<file path="src/rtl/bids22_pkg.sv">
`default_nettype none
// ============================================================================
// Module      : bids22_pkg
// Description : Shared encodings for the bid round sequencer: auction-unit
//               opcodes, sequencer states, fail causes and winner codes,
//               plus helpers for the fixed op order and winner encoding.
// Revision    : 1.0 - initial release
// ============================================================================
package bids22_pkg;

  typedef enum logic [3:0] {
    OP_NOOP       = 4'd0,
    OP_UNLOCK     = 4'd1,
    OP_LOCK       = 4'd2,
    OP_LOAD_X     = 4'd3,
    OP_LOAD_Y     = 4'd4,
    OP_LOAD_Z     = 4'd5,
    OP_SET_MASK   = 4'd6,
    OP_SET_TIMER  = 4'd7,
    OP_BID_CHARGE = 4'd8
  } op_e;

  typedef enum logic [3:0] {
    ST_IDLE     = 4'd0,
    ST_WAIT_RDY = 4'd1,
    ST_ISSUE    = 4'd2,
    ST_CHECK    = 4'd3,
    ST_RUN      = 4'd4,
    ST_CLOSE    = 4'd5,
    ST_WAIT_RES = 4'd6,
    ST_DONE     = 4'd7,
    ST_FAIL     = 4'd8
  } state_e;

  localparam logic [1:0] c_fail_none          = 2'b00;
  localparam logic [1:0] c_fail_err           = 2'b01;
  localparam logic [1:0] c_fail_op_timeout    = 2'b10;
  localparam logic [1:0] c_fail_round_timeout = 2'b11;

  localparam logic [1:0] c_win_none = 2'd0;
  localparam logic [1:0] c_win_x    = 2'd1;
  localparam logic [1:0] c_win_y    = 2'd2;
  localparam logic [1:0] c_win_z    = 2'd3;

  localparam logic [2:0] c_last_op_idx = 3'd7;

  // Fixed configuration order: Unlock, X, Y, Z, mask, timer, cost, Lock.
  function automatic op_e op_at(input logic [2:0] idx);
    op_e op;
    case (idx)
      3'd0:    op = OP_UNLOCK;
      3'd1:    op = OP_LOAD_X;
      3'd2:    op = OP_LOAD_Y;
      3'd3:    op = OP_LOAD_Z;
      3'd4:    op = OP_SET_MASK;
      3'd5:    op = OP_SET_TIMER;
      3'd6:    op = OP_BID_CHARGE;
      default: op = OP_LOCK;
    endcase
    return op;
  endfunction

  // More than one winner flag is reported as "no winner" (duplicate).
  function automatic logic [1:0] encode_winner(input logic x, input logic y, input logic z);
    logic [1:0] code;
    case ({x, y, z})
      3'b100:  code = c_win_x;
      3'b010:  code = c_win_y;
      3'b001:  code = c_win_z;
      default: code = c_win_none;
    endcase
    return code;
  endfunction

endpackage
`default_nettype wire

</file>
<file path="src/rtl/bid_cycle_timer.sv">
`default_nettype none
// ============================================================================
// Module      : bid_cycle_timer
// Description : 32-bit cycle counter. load has priority and sets the count
//               to load_val; en steps it one cycle. Counting down it stops
//               at zero, counting up it stops at all-ones, so it never wraps.
//               flag: down -> count == LIMIT, up -> count >= LIMIT.
// Ports       : clk, reset_n (async active-low), load, load_val[31:0], en,
//               flag
// Revision    : 1.0 - initial release
// ============================================================================
module bid_cycle_timer #(
  parameter bit          COUNT_UP = 1'b0,
  parameter int unsigned LIMIT    = 0
) (
  input  logic        clk,
  input  logic        reset_n,
  input  logic        load,
  input  logic [31:0] load_val,
  input  logic        en,
  output logic        flag
);

  logic [31:0] r_count;

  generate
    if (COUNT_UP) begin : g_up
      always_ff @(posedge clk or negedge reset_n) begin
        if (!reset_n)                          r_count <= 32'd0;
        else if (load)                         r_count <= load_val;
        else if (en && (r_count != 32'hFFFF_FFFF)) r_count <= r_count + 32'd1;
      end
      assign flag = (r_count >= 32'(LIMIT));
    end else begin : g_down
      always_ff @(posedge clk or negedge reset_n) begin
        if (!reset_n)                     r_count <= 32'd0;
        else if (load)                    r_count <= load_val;
        else if (en && (r_count != 32'd0)) r_count <= r_count - 32'd1;
      end
      assign flag = (r_count == 32'(LIMIT));
    end
  endgenerate

endmodule
`default_nettype wire

</file>
<file path="src/rtl/bid_round_seq.sv">
`default_nettype none
// ============================================================================
// Module      : bid_round_seq
// Description : Runs one auction round: latches a configuration, issues the
//               eight configuration ops to the auction unit (each gated on
//               ready and checked for err), holds C_start for the round
//               length, then waits for roundOver and captures the result.
// Ports       : clk, reset_n (async active-low)
//               cfg_valid/cfg_ready, cfg_key/xval/yval/zval/mask/timer/cost
//               C_op[3:0], C_data[31:0], C_start      -> auction unit
//               ready, err[1:0], roundOver, maxBid, X/Y/Z_win <- auction unit
//               busy, done, fail, fail_code[1:0], res_winner[1:0], res_max
// Revision    : 1.0 - initial release
// ============================================================================
module bid_round_seq
  import bids22_pkg::*;
#(
  parameter int unsigned ROUND_TIMEOUT = 1024,
  parameter int unsigned OP_TIMEOUT    = 64
) (
  input  logic        clk,
  input  logic        reset_n,
  input  logic        cfg_valid,
  output logic        cfg_ready,
  input  logic [31:0] cfg_key,
  input  logic [31:0] cfg_xval,
  input  logic [31:0] cfg_yval,
  input  logic [31:0] cfg_zval,
  input  logic [2:0]  cfg_mask,
  input  logic [31:0] cfg_timer,
  input  logic [31:0] cfg_cost,
  output logic [3:0]  C_op,
  output logic [31:0] C_data,
  output logic        C_start,
  input  logic        ready,
  input  logic [1:0]  err,
  input  logic        roundOver,
  input  logic [31:0] maxBid,
  input  logic        X_win,
  input  logic        Y_win,
  input  logic        Z_win,
  output logic        busy,
  output logic        done,
  output logic        fail,
  output logic [1:0]  fail_code,
  output logic [1:0]  res_winner,
  output logic [31:0] res_max
);

  state_e      r_state;
  logic [2:0]  r_op_idx;
  op_e         r_c_op;
  logic [31:0] r_c_data;
  logic        r_c_start;
  logic        r_done;
  logic        r_fail;
  logic [1:0]  r_fail_code;
  logic [1:0]  r_res_winner;
  logic [31:0] r_res_max;

  logic [31:0] r_cfg_key, r_cfg_xval, r_cfg_yval, r_cfg_zval;
  logic [31:0] r_cfg_timer, r_cfg_cost;
  logic [2:0]  r_cfg_mask;

  logic [31:0] w_op_data;
  logic [31:0] w_run_load_val;
  logic        w_run_zero;
  logic        w_op_expired;
  logic        w_round_expired;

  always_comb begin
    w_op_data = 32'd0;
    case (r_op_idx)
      3'd0:    w_op_data = r_cfg_key;
      3'd1:    w_op_data = r_cfg_xval;
      3'd2:    w_op_data = r_cfg_yval;
      3'd3:    w_op_data = r_cfg_zval;
      3'd4:    w_op_data = {29'b0, r_cfg_mask};
      3'd5:    w_op_data = r_cfg_timer;
      3'd6:    w_op_data = r_cfg_cost;
      default: w_op_data = r_cfg_key;
    endcase
  end

  // Round length is max(timer,1); the down-counter is loaded with length-1
  // so RUN exits on the cycle the counter sits at zero.
  assign w_run_load_val = (r_cfg_timer == 32'd0) ? 32'd0 : (r_cfg_timer - 32'd1);

  // Each timer is held loaded outside its owning state, so it restarts
  // from its initial value every time that state is entered.
  bid_cycle_timer #(.COUNT_UP(1'b0), .LIMIT(0)) u_run_timer (
    .clk      (clk),
    .reset_n  (reset_n),
    .load     (r_state != ST_RUN),
    .load_val (w_run_load_val),
    .en       (r_state == ST_RUN),
    .flag     (w_run_zero)
  );

  bid_cycle_timer #(.COUNT_UP(1'b1), .LIMIT(OP_TIMEOUT)) u_op_timer (
    .clk      (clk),
    .reset_n  (reset_n),
    .load     (r_state != ST_WAIT_RDY),
    .load_val (32'd0),
    .en       (r_state == ST_WAIT_RDY),
    .flag     (w_op_expired)
  );

  bid_cycle_timer #(.COUNT_UP(1'b1), .LIMIT(ROUND_TIMEOUT)) u_round_timer (
    .clk      (clk),
    .reset_n  (reset_n),
    .load     (r_state != ST_WAIT_RES),
    .load_val (32'd0),
    .en       (r_state == ST_WAIT_RES),
    .flag     (w_round_expired)
  );

  // C_start is a plain async-reset flop, so reset drops it without a clock.
  always_ff @(posedge clk or negedge reset_n) begin
    if (!reset_n) begin
      r_state      <= ST_IDLE;
      r_op_idx     <= 3'd0;
      r_c_op       <= OP_NOOP;
      r_c_data     <= 32'd0;
      r_c_start    <= 1'b0;
      r_done       <= 1'b0;
      r_fail       <= 1'b0;
      r_fail_code  <= c_fail_none;
      r_res_winner <= c_win_none;
      r_res_max    <= 32'd0;
      r_cfg_key    <= 32'd0;
      r_cfg_xval   <= 32'd0;
      r_cfg_yval   <= 32'd0;
      r_cfg_zval   <= 32'd0;
      r_cfg_mask   <= 3'd0;
      r_cfg_timer  <= 32'd0;
      r_cfg_cost   <= 32'd0;
    end else begin
      r_done <= 1'b0;
      r_fail <= 1'b0;
      case (r_state)
        ST_IDLE: begin
          if (cfg_valid) begin
            r_cfg_key   <= cfg_key;
            r_cfg_xval  <= cfg_xval;
            r_cfg_yval  <= cfg_yval;
            r_cfg_zval  <= cfg_zval;
            r_cfg_mask  <= cfg_mask;
            r_cfg_timer <= cfg_timer;
            r_cfg_cost  <= cfg_cost;
            r_op_idx    <= 3'd0;
            r_state     <= ST_WAIT_RDY;
          end
        end
        ST_WAIT_RDY: begin
          if (ready) begin
            r_c_op   <= op_at(r_op_idx);
            r_c_data <= w_op_data;
            r_state  <= ST_ISSUE;
          end else if (w_op_expired) begin
            r_fail      <= 1'b1;
            r_fail_code <= c_fail_op_timeout;
            r_state     <= ST_FAIL;
          end
        end
        ST_ISSUE: begin
          r_c_op   <= OP_NOOP;
          r_c_data <= 32'd0;
          r_state  <= ST_CHECK;
        end
        ST_CHECK: begin
          if (err != 2'b00) begin
            r_fail      <= 1'b1;
            r_fail_code <= c_fail_err;
            r_state     <= ST_FAIL;
          end else if (r_op_idx == c_last_op_idx) begin
            r_c_start <= 1'b1;
            r_state   <= ST_RUN;
          end else begin
            r_op_idx <= r_op_idx + 3'd1;
            r_state  <= ST_WAIT_RDY;
          end
        end
        ST_RUN: begin
          if (w_run_zero) begin
            r_c_start <= 1'b0;
            r_state   <= ST_CLOSE;
          end
        end
        ST_CLOSE: r_state <= ST_WAIT_RES;
        ST_WAIT_RES: begin
          if (roundOver) begin
            r_res_max    <= maxBid;
            r_res_winner <= encode_winner(X_win, Y_win, Z_win);
            r_done       <= 1'b1;
            r_state      <= ST_DONE;
          end else if (w_round_expired) begin
            r_fail      <= 1'b1;
            r_fail_code <= c_fail_round_timeout;
            r_state     <= ST_FAIL;
          end
        end
        ST_DONE: r_state <= ST_IDLE;
        ST_FAIL: r_state <= ST_IDLE;
        default: r_state <= ST_IDLE;
      endcase
    end
  end

  assign cfg_ready  = (r_state == ST_IDLE);
  assign busy       = (r_state != ST_IDLE);
  assign C_op       = r_c_op;
  assign C_data     = r_c_data;
  assign C_start    = r_c_start;
  assign done       = r_done;
  assign fail       = r_fail;
  assign fail_code  = r_fail_code;
  assign res_winner = r_res_winner;
  assign res_max    = r_res_max;

endmodule
`default_nettype wire

</file>
<file path="config.mk">
export PLATFORM = ihp-sg13g2
export DESIGN_NAME = bid_round_seq
export DESIGN_NICKNAME = d
export VERILOG_FILES = /design/src/rtl/bids22_pkg.sv /design/src/rtl/bid_cycle_timer.sv /design/src/rtl/bid_round_seq.sv
export SDC_FILE = /design/constraint.sdc
export NUM_CORES = 1
export LEC_CHECK = 0
export ABC_AREA = 1
export BUFFER_PORTS_ARGS = -buffer_cell sg13g2_buf_4
export CAP_MARGIN = 10
export CORE_MARGIN = 24
export CORE_UTILIZATION = 56
export CTS_CLUSTER_SIZE = 5
export DETAILED_ROUTE_END_ITERATION = 8
export PLACE_DENSITY = 0.88
export SLEW_MARGIN = 5
export SYNTH_ARGS = -nofsm -noshare
export SYNTH_HDL_FRONTEND = slang
export SYNTH_SLANG_ARGS = --single-unit
</file>
<file path="constraint.sdc">
create_clock -name clk -period 2.7 [get_ports clk]
set_input_delay 0.27 -clock clk [delete_from_list [all_inputs] [get_ports clk]]
set_output_delay 0.27 -clock clk [all_outputs]
set_load 0.02 [all_outputs]
</file>
==> metrics.txt, run 1 <==
# TYPE chip_impl_metric gauge
chip_impl_info{name="status",value="finished with violations"} 1
chip_impl_info{name="violations",value="fanout limit, setup timing"} 1
chip_impl_info{name="slowest_stage",value="sg13g2_dfrbpq_1"} 1
chip_impl_metric{name="power.density_cell_area",unit="nW/um2"} 552.6
chip_impl_metric{name="core",unit="um2"} 54340
chip_impl_metric{name="fraction_of_layout_cells_with_a_size_suffix_above_1",unit=""} 0.2140
chip_impl_metric{name="dieArea",unit="um2"} 80660
chip_impl_metric{name="drt_wl_total",unit="um"} 98350
chip_impl_metric{name="finish.net_count",unit=""} 2551
chip_impl_info{name="synth_ff_type",value="sg13g2_dfrbpq_1"} 1
chip_impl_metric{name="p_int",unit="W"} 0.01757
chip_impl_metric{name="timing.max_slew.rel_slack",unit=""} 0.8009
chip_impl_metric{name="portBuffers",unit=""} 313
chip_impl_metric{name="htree_num_levels",unit=""} 4
chip_impl_metric{name="count_of_vias_placed_by_the_detailed_router",unit=""} 17280
chip_impl_metric{name="cts_sinks",unit=""} 373
chip_impl_metric{name="period_needed",unit="ns"} 2.743
chip_impl_metric{name="clkLatencyLatePin",unit="ns"} 0.41
chip_impl_metric{name="hpwlAfterDp",unit="um"} 58360
chip_impl_metric{name="worst_ir_drop_vdd",unit="mV"} 10.90
chip_impl_metric{name="finalPower",unit="W"} 0.02354
chip_impl_metric{name="timing.critical_path.fanout_max",unit=""} 8
chip_impl_metric{name="final-hold-violation-count",unit=""} 0
chip_impl_info{name="critPathKind",value="flip-flop to flip-flop"} 1
chip_impl_metric{name="hold-worst-slack",unit="ns"} 0.06563
chip_impl_metric{name="num_antenna_cells",unit=""} 0
chip_impl_info{name="cts_tree",value="built"} 1
chip_impl_metric{name="postSynthRegisterBits",unit=""} 373
chip_impl_metric{name="clockBufferDepth",unit=""} 3
chip_impl_metric{name="grt_pass1_wl",unit="um"} 121600
chip_impl_metric{name="die_w",unit="um"} 284.0
chip_impl_metric{name="detailedRoute.firstIterationViolations",unit=""} 1762
chip_impl_metric{name="finalCritPeriodShare",unit=""} 1.016
chip_impl_metric{name="synthToLayoutAreaGrowth",unit="%"} 36.56
chip_impl_info{name="netlist_top_cells_area",value="sg13g2_dfrbpq_1 59%, sg13g2_mux2_1 12%, sg13g2_nand2_1 4.5%"} 1
chip_impl_metric{name="pwr-share-seq",unit=""} 0.477
chip_impl_metric{name="syn_area_per_cell",unit="um2"} 18.60
chip_impl_metric{name="cts-buffers-inserted",unit=""} 92
chip_impl_metric{name="achievable_clock_frequency",unit="MHz"} 364.5
chip_impl_metric{name="fillers",unit=""} 1617
chip_impl_metric{name="synth-seq-area-share",unit=""} 0.5858
chip_impl_metric{name="dp_slack",unit="ns"} -0.04915
chip_impl_metric{name="crit_buf_inv",unit=""} 2
chip_impl_metric{name="die_y",unit="um"} 284.0
chip_impl_info{name="worstSetupStartpointType",value="flip-flop"} 1
chip_impl_metric{name="metal3_wirelength",unit="um"} 39620
chip_impl_metric{name="timing.critical_path.slowest_cell_delay",unit="ns"} 0.19
chip_impl_metric{name="timing.final.setup_violations",unit=""} 5
chip_impl_metric{name="p_comb_frac",unit=""} 0.210
chip_impl_metric{name="yosys_warning_count",unit=""} 1
chip_impl_metric{name="power.switching_fraction",unit=""} 0.2537
chip_impl_metric{name="skew",unit="ns"} 0.01703
chip_impl_metric{name="clk_pin_slew_worst_paths",unit="ns"} 0.02
chip_impl_info{name="hp-class",value="input port to flip-flop"} 1
chip_impl_metric{name="grt.overflow.total",unit=""} 0
chip_impl_info{name="ctsRootBufferMaster",value="sg13g2_buf_8"} 1
chip_impl_metric{name="global_route.usage.total",unit=""} 0.1316
chip_impl_metric{name="p_clk_frac",unit=""} 0.313
chip_impl_metric{name="detail_route.first_pass.iterations",unit=""} 5
chip_impl_metric{name="drt-vias-per-instance",unit=""} 7.456
chip_impl_metric{name="cellLeakagePower",unit="nW"} 1236
chip_impl_metric{name="metal2_length",unit="um"} 45810
chip_impl_metric{name="post-synth-top-area-fraction",unit=""} 0.5858
chip_impl_metric{name="postSynthCellCount",unit=""} 1677
chip_impl_info{name="synth.top_cells.by_count",value="373 x sg13g2_dfrbpq_1, 203 x sg13g2_mux2_1, 193 x sg13g2_nand2_1, 177 x sg13g2_inv_1, 142 x sg13g2_nor2_1"} 1
chip_impl_metric{name="wp_data_required",unit="ns"} 2.96
chip_impl_metric{name="worst-endpoint-arrival",unit="ns"} 3.00
chip_impl_metric{name="wl_metal4",unit="um"} 12620
chip_impl_metric{name="gp_congestion",unit=""} 0.6164
chip_impl_info{name="cpLargestDelayFamily",value="simple AND/OR/NAND/NOR gates"} 1
chip_impl_metric{name="avgRoutedWirePerCell",unit="um"} 42.43
chip_impl_metric{name="setup_slack",unit="ns"} -0.04341
chip_impl_info{name="yosysTopAreaCell",value="sg13g2_dfrbpq_1"} 1
chip_impl_metric{name="initial_core_util",unit=""} 0.5740
chip_impl_metric{name="switchingPower",unit="W"} 0.005973
chip_impl_metric{name="first_global_vias",unit=""} 15260
chip_impl_metric{name="post_synth_instance_area",unit="um2"} 31190
chip_impl_metric{name="drv_fanout",unit=""} 1
chip_impl_metric{name="rows",unit=""} 61
chip_impl_metric{name="placedCellCount",unit=""} 2100
chip_impl_metric{name="maxCapViolations",unit=""} 0
chip_impl_metric{name="initial_antenna_violation_count",unit=""} 0
chip_impl_metric{name="synth_fp_nets",unit=""} 1914
chip_impl_info{name="critical_path.endpoint_type",value="flip-flop"} 1
chip_impl_metric{name="nWellTaps",unit=""} 0
chip_impl_metric{name="io_pins",unit=""} 314
chip_impl_metric{name="cell_count_final_fillers_out",unit=""} 2318
chip_impl_metric{name="maxSlewViolCount",unit=""} 0
chip_impl_metric{name="max_slew.worst_pin.slew",unit="ns"} 0.4992
chip_impl_info{name="grt_setup_unrepaired",value="true"} 1
chip_impl_metric{name="route.antenna.remaining_nets",unit=""} 0
chip_impl_info{name="synth.most_common_cell",value="sg13g2_dfrbpq_1"} 1
chip_impl_metric{name="grt_max_degree",unit=""} 17
chip_impl_metric{name="remaining_design_rule_violation_count",unit=""} 0
chip_impl_metric{name="synthDistinctLibCells",unit=""} 32
==> routing by layer <==
metal	track usage	share of wire	up-vias
Metal1	-	-	7305
Metal2	0.3250	0.47	8353
Metal3	0.2005	0.40	1587
Metal4	0.01466	0.13	39
Metal5	0.0005532	0.0030	-
==> kinds of logic (layout without fill, tap and decap cells) <==
logic type,Yosys count,in the layout,synth area share
flip-flops,373,373,0.5858
XOR/XNOR,6,6,0.002792
buffers and inverters,258,899,0.05520
AO/OA/AOI/OAI,297,297,0.09311
multiplexers,203,203,0.1181
AND/OR/NAND/NOR,540,540,0.1450
==> power by group through the flow <==
stage               clock network, W  registers [W]  logic (W)
floorplan                          0         0.0108    0.00271
global placement                   0         0.0110    0.00405
detailed placement                 0         0.0111    0.00420
CTS                          0.00723         0.0111    0.00444
global route                 0.00755         0.0113    0.00523
finish                       0.00737         0.0112    0.00495
==> cells in the final DEF, fill, tap and decap left out, types with 7 or more instances in the layout <==
cell type and instances:
sg13g2_dfrbpq_1 372, sg13g2_buf_4 319, sg13g2_buf_1 216, sg13g2_mux2_1 203, sg13g2_nand2_1 178, sg13g2_inv_1 176, sg13g2_nor2_1 137, sg13g2_o21ai_1 113
sg13g2_buf_16 98, sg13g2_a21oi_1 92, sg13g2_dlygate4sd3_1 70, sg13g2_a22oi_1 66, sg13g2_nand4_1 42, sg13g2_nor3_1 36, sg13g2_nand3_1 35, sg13g2_nor2b_1 25
sg13g2_nor2_2 17, sg13g2_nand2_2 17, sg13g2_nor4_1 14, sg13g2_a221oi_1 14, sg13g2_buf_2 12, sg13g2_nand2b_1 10, sg13g2_nor3_2 10, sg13g2_a21oi_2 9
sg13g2_and3_1 7
==> through the flow <==
| stage | TNS (ns) | util | area (um2) |
|---|---|---|---|
| finish | -0.09224 | 0.7838 | 42600 |
| global route | -7.705 | 0.7838 | 42600 |
| CTS | 0 | 0.7543 | 40990 |
| detailed placement | -0.5036 | 0.6706 | 36440 |
| global placement | 0 | 0.6706 | 36440 |
| floorplan | 0 | - | 31190 |
==> final timing paths <==
kind	from	end	slack, ns	cells after the start
worst max register to register	r_cfg_timer[1]	u_run_timer.r_count[30]	-0.04	25
worst min register to register	u_op_timer.r_count[4]	u_op_timer.r_count[4]	0.29	2
min in group asynchronous	reset_n	r_cfg_yval[21]	0.23	2
worst max-delay path	r_cfg_timer[1]	u_run_timer.r_count[30]	-0.04	25
worst min-delay path	cfg_yval[16]	r_cfg_yval[16]	0.07	2
max in group asynchronous	reset_n	r_cfg_timer[7]	1.60	5
==> timing repair <==
item / CTS / global route
resized for setup: 9 / 40
gates cloned: 0 / 0
setup endpoints to repair: 46 / 69
endpoints found under the hold margin: 0 / 70
setup buffers: 16 / 35
pin swaps: 8 / 31
hold buffers: 0 / 70
==> state kept, by name (all words and copies together) (netlist names) <==
name,flops
r_cfg_key,32
C_start,1
r_cfg_mask,3
r_cfg_zval,32
u_round_timer.r_count,32
fail_code,2
fail,1
r_state,4
r_cfg_timer,32
r_cfg_xval,32
res_winner,2
C_data,32
u_run_timer.r_count,32
C_op,4
res_max,32
r_cfg_yval,32
u_op_timer.r_count,32
r_cfg_cost,32
r_op_idx,3
done,1
==> cell type report <==
class                      instances  area (um2)  area share
clock inverter                     1       7.258   0.0001704
sequential                       373       18270      0.4290
inverter                         180       990.7     0.02326
timing repair buffer             621        7588      0.1781
clock buffer                      97        4378      0.1028
multi-input combinational       1046       11360      0.2666
Power figures use the tool's default switching activity.
==> run 2, diff against run 1 <==
Settings changed: CORE_UTILIZATION 56 to 51, PLACE_DENSITY 0.88 to 0.84.
Clock period 2.7 ns to 2.5 ns, I/O delays scaled along.
==> metrics.txt, run 2 (synthesis gave the netlist of run 1 again) <==
# TYPE chip_impl_metric gauge
chip_impl_info{name="status",value="finished with violations"} 1
chip_impl_info{name="violations",value="fanout limit, setup timing"} 1
chip_impl_metric{name="finish.net_count",unit=""} 2487
chip_impl_info{name="slowest_stage",value="sg13g2_nand4_1"} 1
chip_impl_metric{name="cts-buffers-inserted",unit=""} 92
chip_impl_metric{name="drt-vias-per-instance",unit=""} 6.776
chip_impl_metric{name="die_w",unit="um"} 295.3
chip_impl_info{name="layout.cells.most_common_list",value="369 x sg13g2_dfrbpq_1, 317 x sg13g2_buf_4, 207 x sg13g2_buf_1"} 1
chip_impl_metric{name="avgRoutedWirePerCell",unit="um"} 35.74
chip_impl_metric{name="num_antenna_cells",unit=""} 0
chip_impl_metric{name="fraction_of_layout_cells_with_a_size_suffix_above_1",unit=""} 0.2431
chip_impl_metric{name="global_route.usage.total",unit=""} 0.1137
chip_impl_metric{name="setup_tns",unit="ns"} -0.5248
chip_impl_metric{name="count_of_vias_placed_by_the_detailed_router",unit=""} 15270
chip_impl_metric{name="metal2_length",unit="um"} 38520
chip_impl_metric{name="pwr-share-seq",unit=""} 0.484
chip_impl_metric{name="timing.final.setup_violations",unit=""} 28
chip_impl_info{name="crit_path_cell_trace",value="nor2_2, nand4_1, buf_2, nor3_2, nand4_1, nor3_2, nand4_1, nor3_2, nand4_1, nor3_2, nand3_1, nor3_2, nand3_1, nor2_2, buf_8, buf_16, a21oi_2"} 1
chip_impl_metric{name="clk_pin_slew_worst_paths",unit="ns"} 0.02
chip_impl_metric{name="hold-worst-slack",unit="ns"} 0.03336
chip_impl_metric{name="power.switching_fraction",unit=""} 0.2332
chip_impl_metric{name="nWellTaps",unit=""} 0
chip_impl_metric{name="switchingPower",unit="W"} 0.005763
chip_impl_info{name="min_to",value="r_cfg_timer[22]"} 1
chip_impl_info{name="hp-class",value="input port to flip-flop"} 1
chip_impl_metric{name="p_int",unit="W"} 0.01895
chip_impl_metric{name="maxCapViolations",unit=""} 0
chip_impl_metric{name="drv_fanout",unit=""} 1
chip_impl_info{name="top_layer_used",value="Metal5"} 1
chip_impl_metric{name="synthToLayoutAreaGrowth",unit="%"} 34.23
chip_impl_metric{name="detail_route.first_pass.iterations",unit=""} 5
chip_impl_metric{name="power.density_cell_area",unit="nW/um2"} 590.3
chip_impl_metric{name="clockBufferDepth",unit=""} 3
chip_impl_info{name="critical_path.endpoint_type",value="flip-flop"} 1
chip_impl_metric{name="detailedRoute.firstIterationViolations",unit=""} 1125
chip_impl_info{name="timing.hold.worst.start",value="cfg_timer[22]"} 1
chip_impl_metric{name="first_global_vias",unit=""} 15100
chip_impl_metric{name="clkLatencyLatePin",unit="ns"} 0.40
chip_impl_info{name="grt_setup_unrepaired",value="true"} 1
chip_impl_metric{name="die_y",unit="um"} 295.3
chip_impl_metric{name="cts_sinks",unit=""} 373
chip_impl_info{name="r2r-start",value="u_run_timer.r_count[0]"} 1
chip_impl_metric{name="period_needed",unit="ns"} 2.529
chip_impl_info{name="commonest_non_fill_non_tap_cell_in_the_layout",value="sg13g2_dfrbpq_1"} 1
chip_impl_metric{name="grt.overflow.total",unit=""} 0
chip_impl_metric{name="wl_metal4",unit="um"} 5022
chip_impl_metric{name="achievable_clock_frequency",unit="MHz"} 395.4
chip_impl_metric{name="drt_wl_total",unit="um"} 80550
chip_impl_info{name="crit_top_cell",value="sg13g2_nor3_2"} 1
chip_impl_metric{name="worst_ir_drop_vdd",unit="mV"} 9.222
chip_impl_metric{name="initial_antenna_violation_count",unit=""} 0
chip_impl_info{name="worstSetupStartpointType",value="flip-flop"} 1
chip_impl_metric{name="timing.critical_path.slowest_cell_delay",unit="ns"} 0.22
chip_impl_metric{name="route.antenna.remaining_nets",unit=""} 0
chip_impl_metric{name="timing.max_slew.rel_slack",unit=""} 0.7099
chip_impl_metric{name="rows",unit=""} 64
chip_impl_metric{name="setup_slack",unit="ns"} -0.02927
chip_impl_metric{name="core",unit="um2"} 59800
chip_impl_metric{name="timing.reg2reg.worst_path_depth",unit=""} 17
chip_impl_info{name="cts_tree",value="built"} 1
chip_impl_metric{name="initial_core_util",unit=""} 0.5216
chip_impl_metric{name="p_clk_frac",unit=""} 0.316
chip_impl_metric{name="htree_num_levels",unit=""} 4
chip_impl_metric{name="worst-r2r-setup-slack",unit="ns"} -0.03
chip_impl_info{name="critPathKind",value="flip-flop to flip-flop"} 1
chip_impl_metric{name="dieArea",unit="um2"} 87210
chip_impl_metric{name="final-hold-violation-count",unit=""} 0
chip_impl_metric{name="worst-endpoint-arrival",unit="ns"} 2.79
chip_impl_metric{name="cellLeakagePower",unit="nW"} 1570
chip_impl_metric{name="finalCritPeriodShare",unit=""} 1.012
chip_impl_metric{name="io_pins",unit=""} 314
chip_impl_metric{name="skew",unit="ns"} 0.01028
chip_impl_info{name="regToRegEndpoint",value="u_run_timer.r_count[9]"} 1
chip_impl_metric{name="remaining_design_rule_violation_count",unit=""} 0
chip_impl_info{name="ctsRootBufferMaster",value="sg13g2_buf_8"} 1
chip_impl_metric{name="grt_max_degree",unit=""} 17
chip_impl_metric{name="hpwlAfterDp",unit="um"} 57940
chip_impl_metric{name="maxSlewViolCount",unit=""} 0
chip_impl_metric{name="worst_hold_path.num_cells",unit=""} 3
chip_impl_metric{name="gp_congestion",unit=""} 0.6001
chip_impl_metric{name="grt_pass1_wl",unit="um"} 115900
chip_impl_metric{name="wp_data_required",unit="ns"} 2.76
chip_impl_metric{name="portBuffers",unit=""} 313
chip_impl_metric{name="p_comb_frac",unit=""} 0.200
chip_impl_metric{name="max_slew.worst_pin.slew",unit="ns"} 0.7274
chip_impl_metric{name="timing.critical_path.fanout_max",unit=""} 8
chip_impl_metric{name="metal3_wirelength",unit="um"} 36970
chip_impl_metric{name="layout.core_utilization",unit=""} 0.7001
run 2: worst max path at each step:
stage	startpoint	endpoint	slack (ns)	cells after the start
3_5_place_dp	r_cfg_timer[1]	u_run_timer.r_count[29]	-0.13	25
2_1_floorplan	r_cfg_timer[1]	u_run_timer.r_count[7]	0.10	26
3_3_place_gp	r_cfg_timer[1]	u_run_timer.r_count[29]	-0.02	25
5_1_grt	u_run_timer.r_count[0]	u_run_timer.r_count[9]	-0.20	17
4_1_cts	r_cfg_timer[1]	u_run_timer.r_count[11]	0.009	25
6_report	u_run_timer.r_count[0]	u_run_timer.r_count[9]	-0.03	17
run 2: cell type report:
cell class,count,area [um2]
Multi-Input combinational cell,1046,11530
Timing Repair Buffer,557,6679
Inverter,180,996.1
Clock buffer,97,4378
Fill cell,2260,17930
Sequential cell,373,18280
Clock inverter,1,7.258
run 2: timing repair:
action / 4_1_cts / 5_1_grt
hold buffers: 0 / 1
gates resized for setup: 21 / 71
pin swaps: 3 / 29
setup endpoints to repair: 57 / 89
setup buffers: 3 / 39
hold endpoints to repair: 0 / 1
run 2: stage by stage:
stage	setup slack (ns)	cell area [um2]	power [W]	cells
after floorplan	0.1039	31190	0.01462	1677
after global placement	-0.02222	36620	0.01630	2112
after detailed placement	-0.1299	36630	0.01650	2113
after CTS	0.009193	41110	0.02449	2214
after global routing	-0.2030	41870	0.02543	2254
final	-0.02927	41870	0.02472	2254
run 2: metal layers:
metal,track usage,vias to the layer above
Metal1,-,7183
Metal2,0.2671,7335
Metal3,0.1880,747
Metal4,0.007723,7
Metal5,0,-
run 2: power groups by stage:
stage,clock network (W),registers (W),logic [W]
5_1_grt,0.00803,0.0121,0.00530
6_report,0.00780,0.0120,0.00494
3_3_place_gp,0,0.0119,0.00444
4_1_cts,0.00778,0.0119,0.00477
3_5_place_dp,0,0.0119,0.00458
2_1_floorplan,0,0.0117,0.00293
run 2: worst max-delay path: cells and delay by family (launching register included):
| family | cells | cell delay (ns) |
|---|---|---|
| flops | 1 | 0.19 |
| simple gates | 13 | 1.82 |
| compound gates | 1 | 0.03 |
| buf+inv | 3 | 0.34 |
==> run 3, diff against run 2 <==
Settings changed: CORE_UTILIZATION 51 to 52, CTS_BUF_LIST from default to sg13g2_buf_2 sg13g2_buf_4 sg13g2_buf_8, PLACE_DENSITY 0.84 to default, PLACE_DENSITY_LB_ADDON from default to 0.25.
==> metrics.txt, run 3 (synthesis gave the netlist of run 1 again) <==
# TYPE chip_impl_metric gauge
chip_impl_info{name="status",value="finished with violations"} 1
chip_impl_info{name="violations",value="fanout limit"} 1
chip_impl_info{name="cts_tree",value="built"} 1
chip_impl_metric{name="final-hold-violation-count",unit=""} 0
chip_impl_metric{name="detailedRoute.firstIterationViolations",unit=""} 699
chip_impl_metric{name="worst-endpoint-arrival",unit="ns"} 2.71
chip_impl_metric{name="maxCapViolations",unit=""} 0
chip_impl_metric{name="drt_wl_total",unit="um"} 72470
chip_impl_metric{name="clk_pin_slew_worst_paths",unit="ns"} 0.03
chip_impl_info{name="critPathLaunch",value="u_run_timer.r_count[0]"} 1
chip_impl_metric{name="route.antenna.remaining_nets",unit=""} 0
chip_impl_metric{name="clkLatencyLatePin",unit="ns"} 0.34
chip_impl_metric{name="hpwlAfterDp",unit="um"} 57310
chip_impl_metric{name="cts_hold_repair_buffers",unit=""} 0
chip_impl_info{name="layout.cells.most_common_list",value="368 x sg13g2_dfrbpq_1, 319 x sg13g2_buf_4, 210 x sg13g2_buf_1"} 1
chip_impl_metric{name="cellLeakagePower",unit="nW"} 1536
chip_impl_info{name="critPathKind",value="flip-flop to flip-flop"} 1
chip_impl_metric{name="worst_hold_path.num_cells",unit=""} 3
chip_impl_metric{name="dp_slack",unit="ns"} -0.1072
chip_impl_metric{name="grt_max_degree",unit=""} 17
chip_impl_metric{name="register_cell_area_after_layout",unit="um2"} 18280
chip_impl_metric{name="num_antenna_cells",unit=""} 0
chip_impl_metric{name="multi_input_comb_area",unit="um2"} 11410
chip_impl_metric{name="fillers",unit=""} 2714
chip_impl_metric{name="metal2_length",unit="um"} 35300
chip_impl_metric{name="grt_pass1_wl",unit="um"} 106900
chip_impl_info{name="ctsRootBufferMaster",value="sg13g2_buf_8"} 1
chip_impl_info{name="grt_setup_unrepaired",value="true"} 1
chip_impl_metric{name="placedCellCount",unit=""} 2130
chip_impl_metric{name="dieArea",unit="um2"} 85800
chip_impl_info{name="commonest_non_fill_non_tap_cell_in_the_layout",value="sg13g2_dfrbpq_1"} 1
chip_impl_metric{name="finalPower",unit="W"} 0.02114
chip_impl_metric{name="initial_antenna_violation_count",unit=""} 0
chip_impl_metric{name="detail_route.first_pass.iterations",unit=""} 4
chip_impl_metric{name="die_y",unit="um"} 292.9
chip_impl_metric{name="core",unit="um2"} 59220
chip_impl_metric{name="achievable_clock_frequency",unit="MHz"} 400.8
chip_impl_metric{name="timing.final.setup_violations",unit=""} 0
chip_impl_metric{name="finish.net_count",unit=""} 2491
chip_impl_info{name="regToRegEndpoint",value="C_start"} 1
chip_impl_metric{name="nWellTaps",unit=""} 0
chip_impl_metric{name="timing.critical_path.fanout_max",unit=""} 6
chip_impl_metric{name="cell_count_final_fillers_out",unit=""} 2258
chip_impl_info{name="r2r-start",value="u_run_timer.r_count[0]"} 1
chip_impl_metric{name="wl_metal4",unit="um"} 1611
chip_impl_info{name="timing.hold.worst.start",value="cfg_cost[21]"} 1
chip_impl_metric{name="maxSlewViolCount",unit=""} 0
chip_impl_metric{name="skew",unit="ns"} 0.01122
chip_impl_metric{name="drv_fanout",unit=""} 1
chip_impl_metric{name="drt-vias-per-instance",unit=""} 6.212
chip_impl_metric{name="finalCritPeriodShare",unit=""} 0.9980
chip_impl_metric{name="gp_congestion",unit=""} 0.6072
chip_impl_metric{name="setup_tns",unit="ns"} 0
chip_impl_metric{name="max_slew.worst_pin.slew",unit="ns"} 0.6352
chip_impl_metric{name="clockBufferDepth",unit=""} 3
chip_impl_metric{name="worst_ir_drop_vdd",unit="mV"} 8.952
chip_impl_metric{name="fraction_of_layout_cells_with_a_size_suffix_above_1",unit=""} 0.2356
chip_impl_metric{name="wp_data_required",unit="ns"} 2.71
chip_impl_metric{name="global_route.usage.total",unit=""} 0.1077
chip_impl_metric{name="io_pins",unit=""} 314
chip_impl_metric{name="timing.max_slew.rel_slack",unit=""} 0.7467
chip_impl_info{name="critical_path.endpoint_type",value="flip-flop"} 1
chip_impl_metric{name="remaining_design_rule_violation_count",unit=""} 0
chip_impl_metric{name="avgRoutedWirePerCell",unit="um"} 32.09
chip_impl_info{name="hp-class",value="input port to flip-flop"} 1
chip_impl_metric{name="power.density_cell_area",unit="nW/um2"} 533.4
chip_impl_metric{name="timing.reg2reg.worst_path_depth",unit=""} 16
chip_impl_metric{name="period_needed",unit="ns"} 2.495
chip_impl_metric{name="portBuffers",unit=""} 313
chip_impl_metric{name="cts_sinks",unit=""} 373
chip_impl_metric{name="count_of_vias_placed_by_the_detailed_router",unit=""} 14030
chip_impl_metric{name="first_global_vias",unit=""} 14720
chip_impl_metric{name="metal3_wirelength",unit="um"} 35560
chip_impl_metric{name="die_w",unit="um"} 292.9
chip_impl_metric{name="initial_core_util",unit=""} 0.5267
chip_impl_metric{name="cts-buffers-inserted",unit=""} 92
chip_impl_metric{name="worst-r2r-setup-slack",unit="ns"} 0.005
chip_impl_metric{name="grt.overflow.total",unit=""} 0
chip_impl_metric{name="hold-worst-slack",unit="ns"} 0.09208
chip_impl_info{name="top_layer_used",value="Metal4"} 1
chip_impl_metric{name="setup_slack",unit="ns"} 0.004875
chip_impl_info{name="worstSetupStartpointType",value="flip-flop"} 1
chip_impl_metric{name="htree_num_levels",unit=""} 4
chip_impl_info{name="min_to",value="r_cfg_cost[21]"} 1
chip_impl_metric{name="synthToLayoutAreaGrowth",unit="%"} 27.05
chip_impl_metric{name="rows",unit=""} 64
[run 3: per-stage QoR]
stage	cell area, um2	utilization
after detailed placement	36790	0.6213
after global placement	36790	0.6212
after CTS	39160	0.6612
after global routing	39630	0.6692
final	39630	0.6692
after floorplan	31190	-
[run 3: power by group]
group          switching [W]  total [W]  internal, W
combinational        0.00230    0.00470      0.00239
sequential          0.000915     0.0119       0.0110
clock                0.00171    0.00455      0.00284
total                0.00493     0.0211       0.0162
[run 3: timing repair]
action                     in CTS  in global routing
cloned                          0                  0
setup endpoints to repair      48                 77
gates resized for setup         7                 60
setup buffers                   5                 26
pin swaps                       3                 28
[run 3: worst max path at each step]
stage	cells after the start	end	slack, ns
5_1_grt	16	C_start	-0.23
3_3_place_gp	25	u_run_timer.r_count[29]	0.04
2_1_floorplan	26	u_run_timer.r_count[7]	0.10
6_report	16	C_start	0.005
3_5_place_dp	16	u_run_timer.r_count[14]	-0.11
4_1_cts	25	u_op_timer.r_count[21]	0.00008
[run 3: worst max-delay path: stages, from the launching register on]
cell             delay, ns
sg13g2_dfrbpq_2       0.19
sg13g2_nor2_2         0.08
sg13g2_nand4_1        0.17
sg13g2_nor3_2         0.14
sg13g2_nand4_1        0.17
sg13g2_nor3_2         0.16
sg13g2_nand4_1        0.21
sg13g2_nor3_2         0.14
sg13g2_nand4_1        0.18
sg13g2_nor3_2         0.15
sg13g2_nand3_1        0.14
sg13g2_nor3_2         0.14
sg13g2_nand3_1        0.14
sg13g2_nor2_2         0.13
sg13g2_buf_8          0.12
sg13g2_buf_2          0.08
sg13g2_o21ai_1        0.05
[run 3: area by class of cell]
class                      count  share of cell area
clock buffer                  97             0.05773
clock inverter                 1           0.0001831
inverter                     180             0.02504
multi-input combinational   1046              0.2880
sequential                   373              0.4613
timing repair buffer         561              0.1678
[run 3: routing by layer]
metal	up-vias	GRT usage
Metal5	-	0
Metal4	0	0.0007030
Metal3	304	0.1917
Metal2	6532	0.2428
Metal1	7190	-
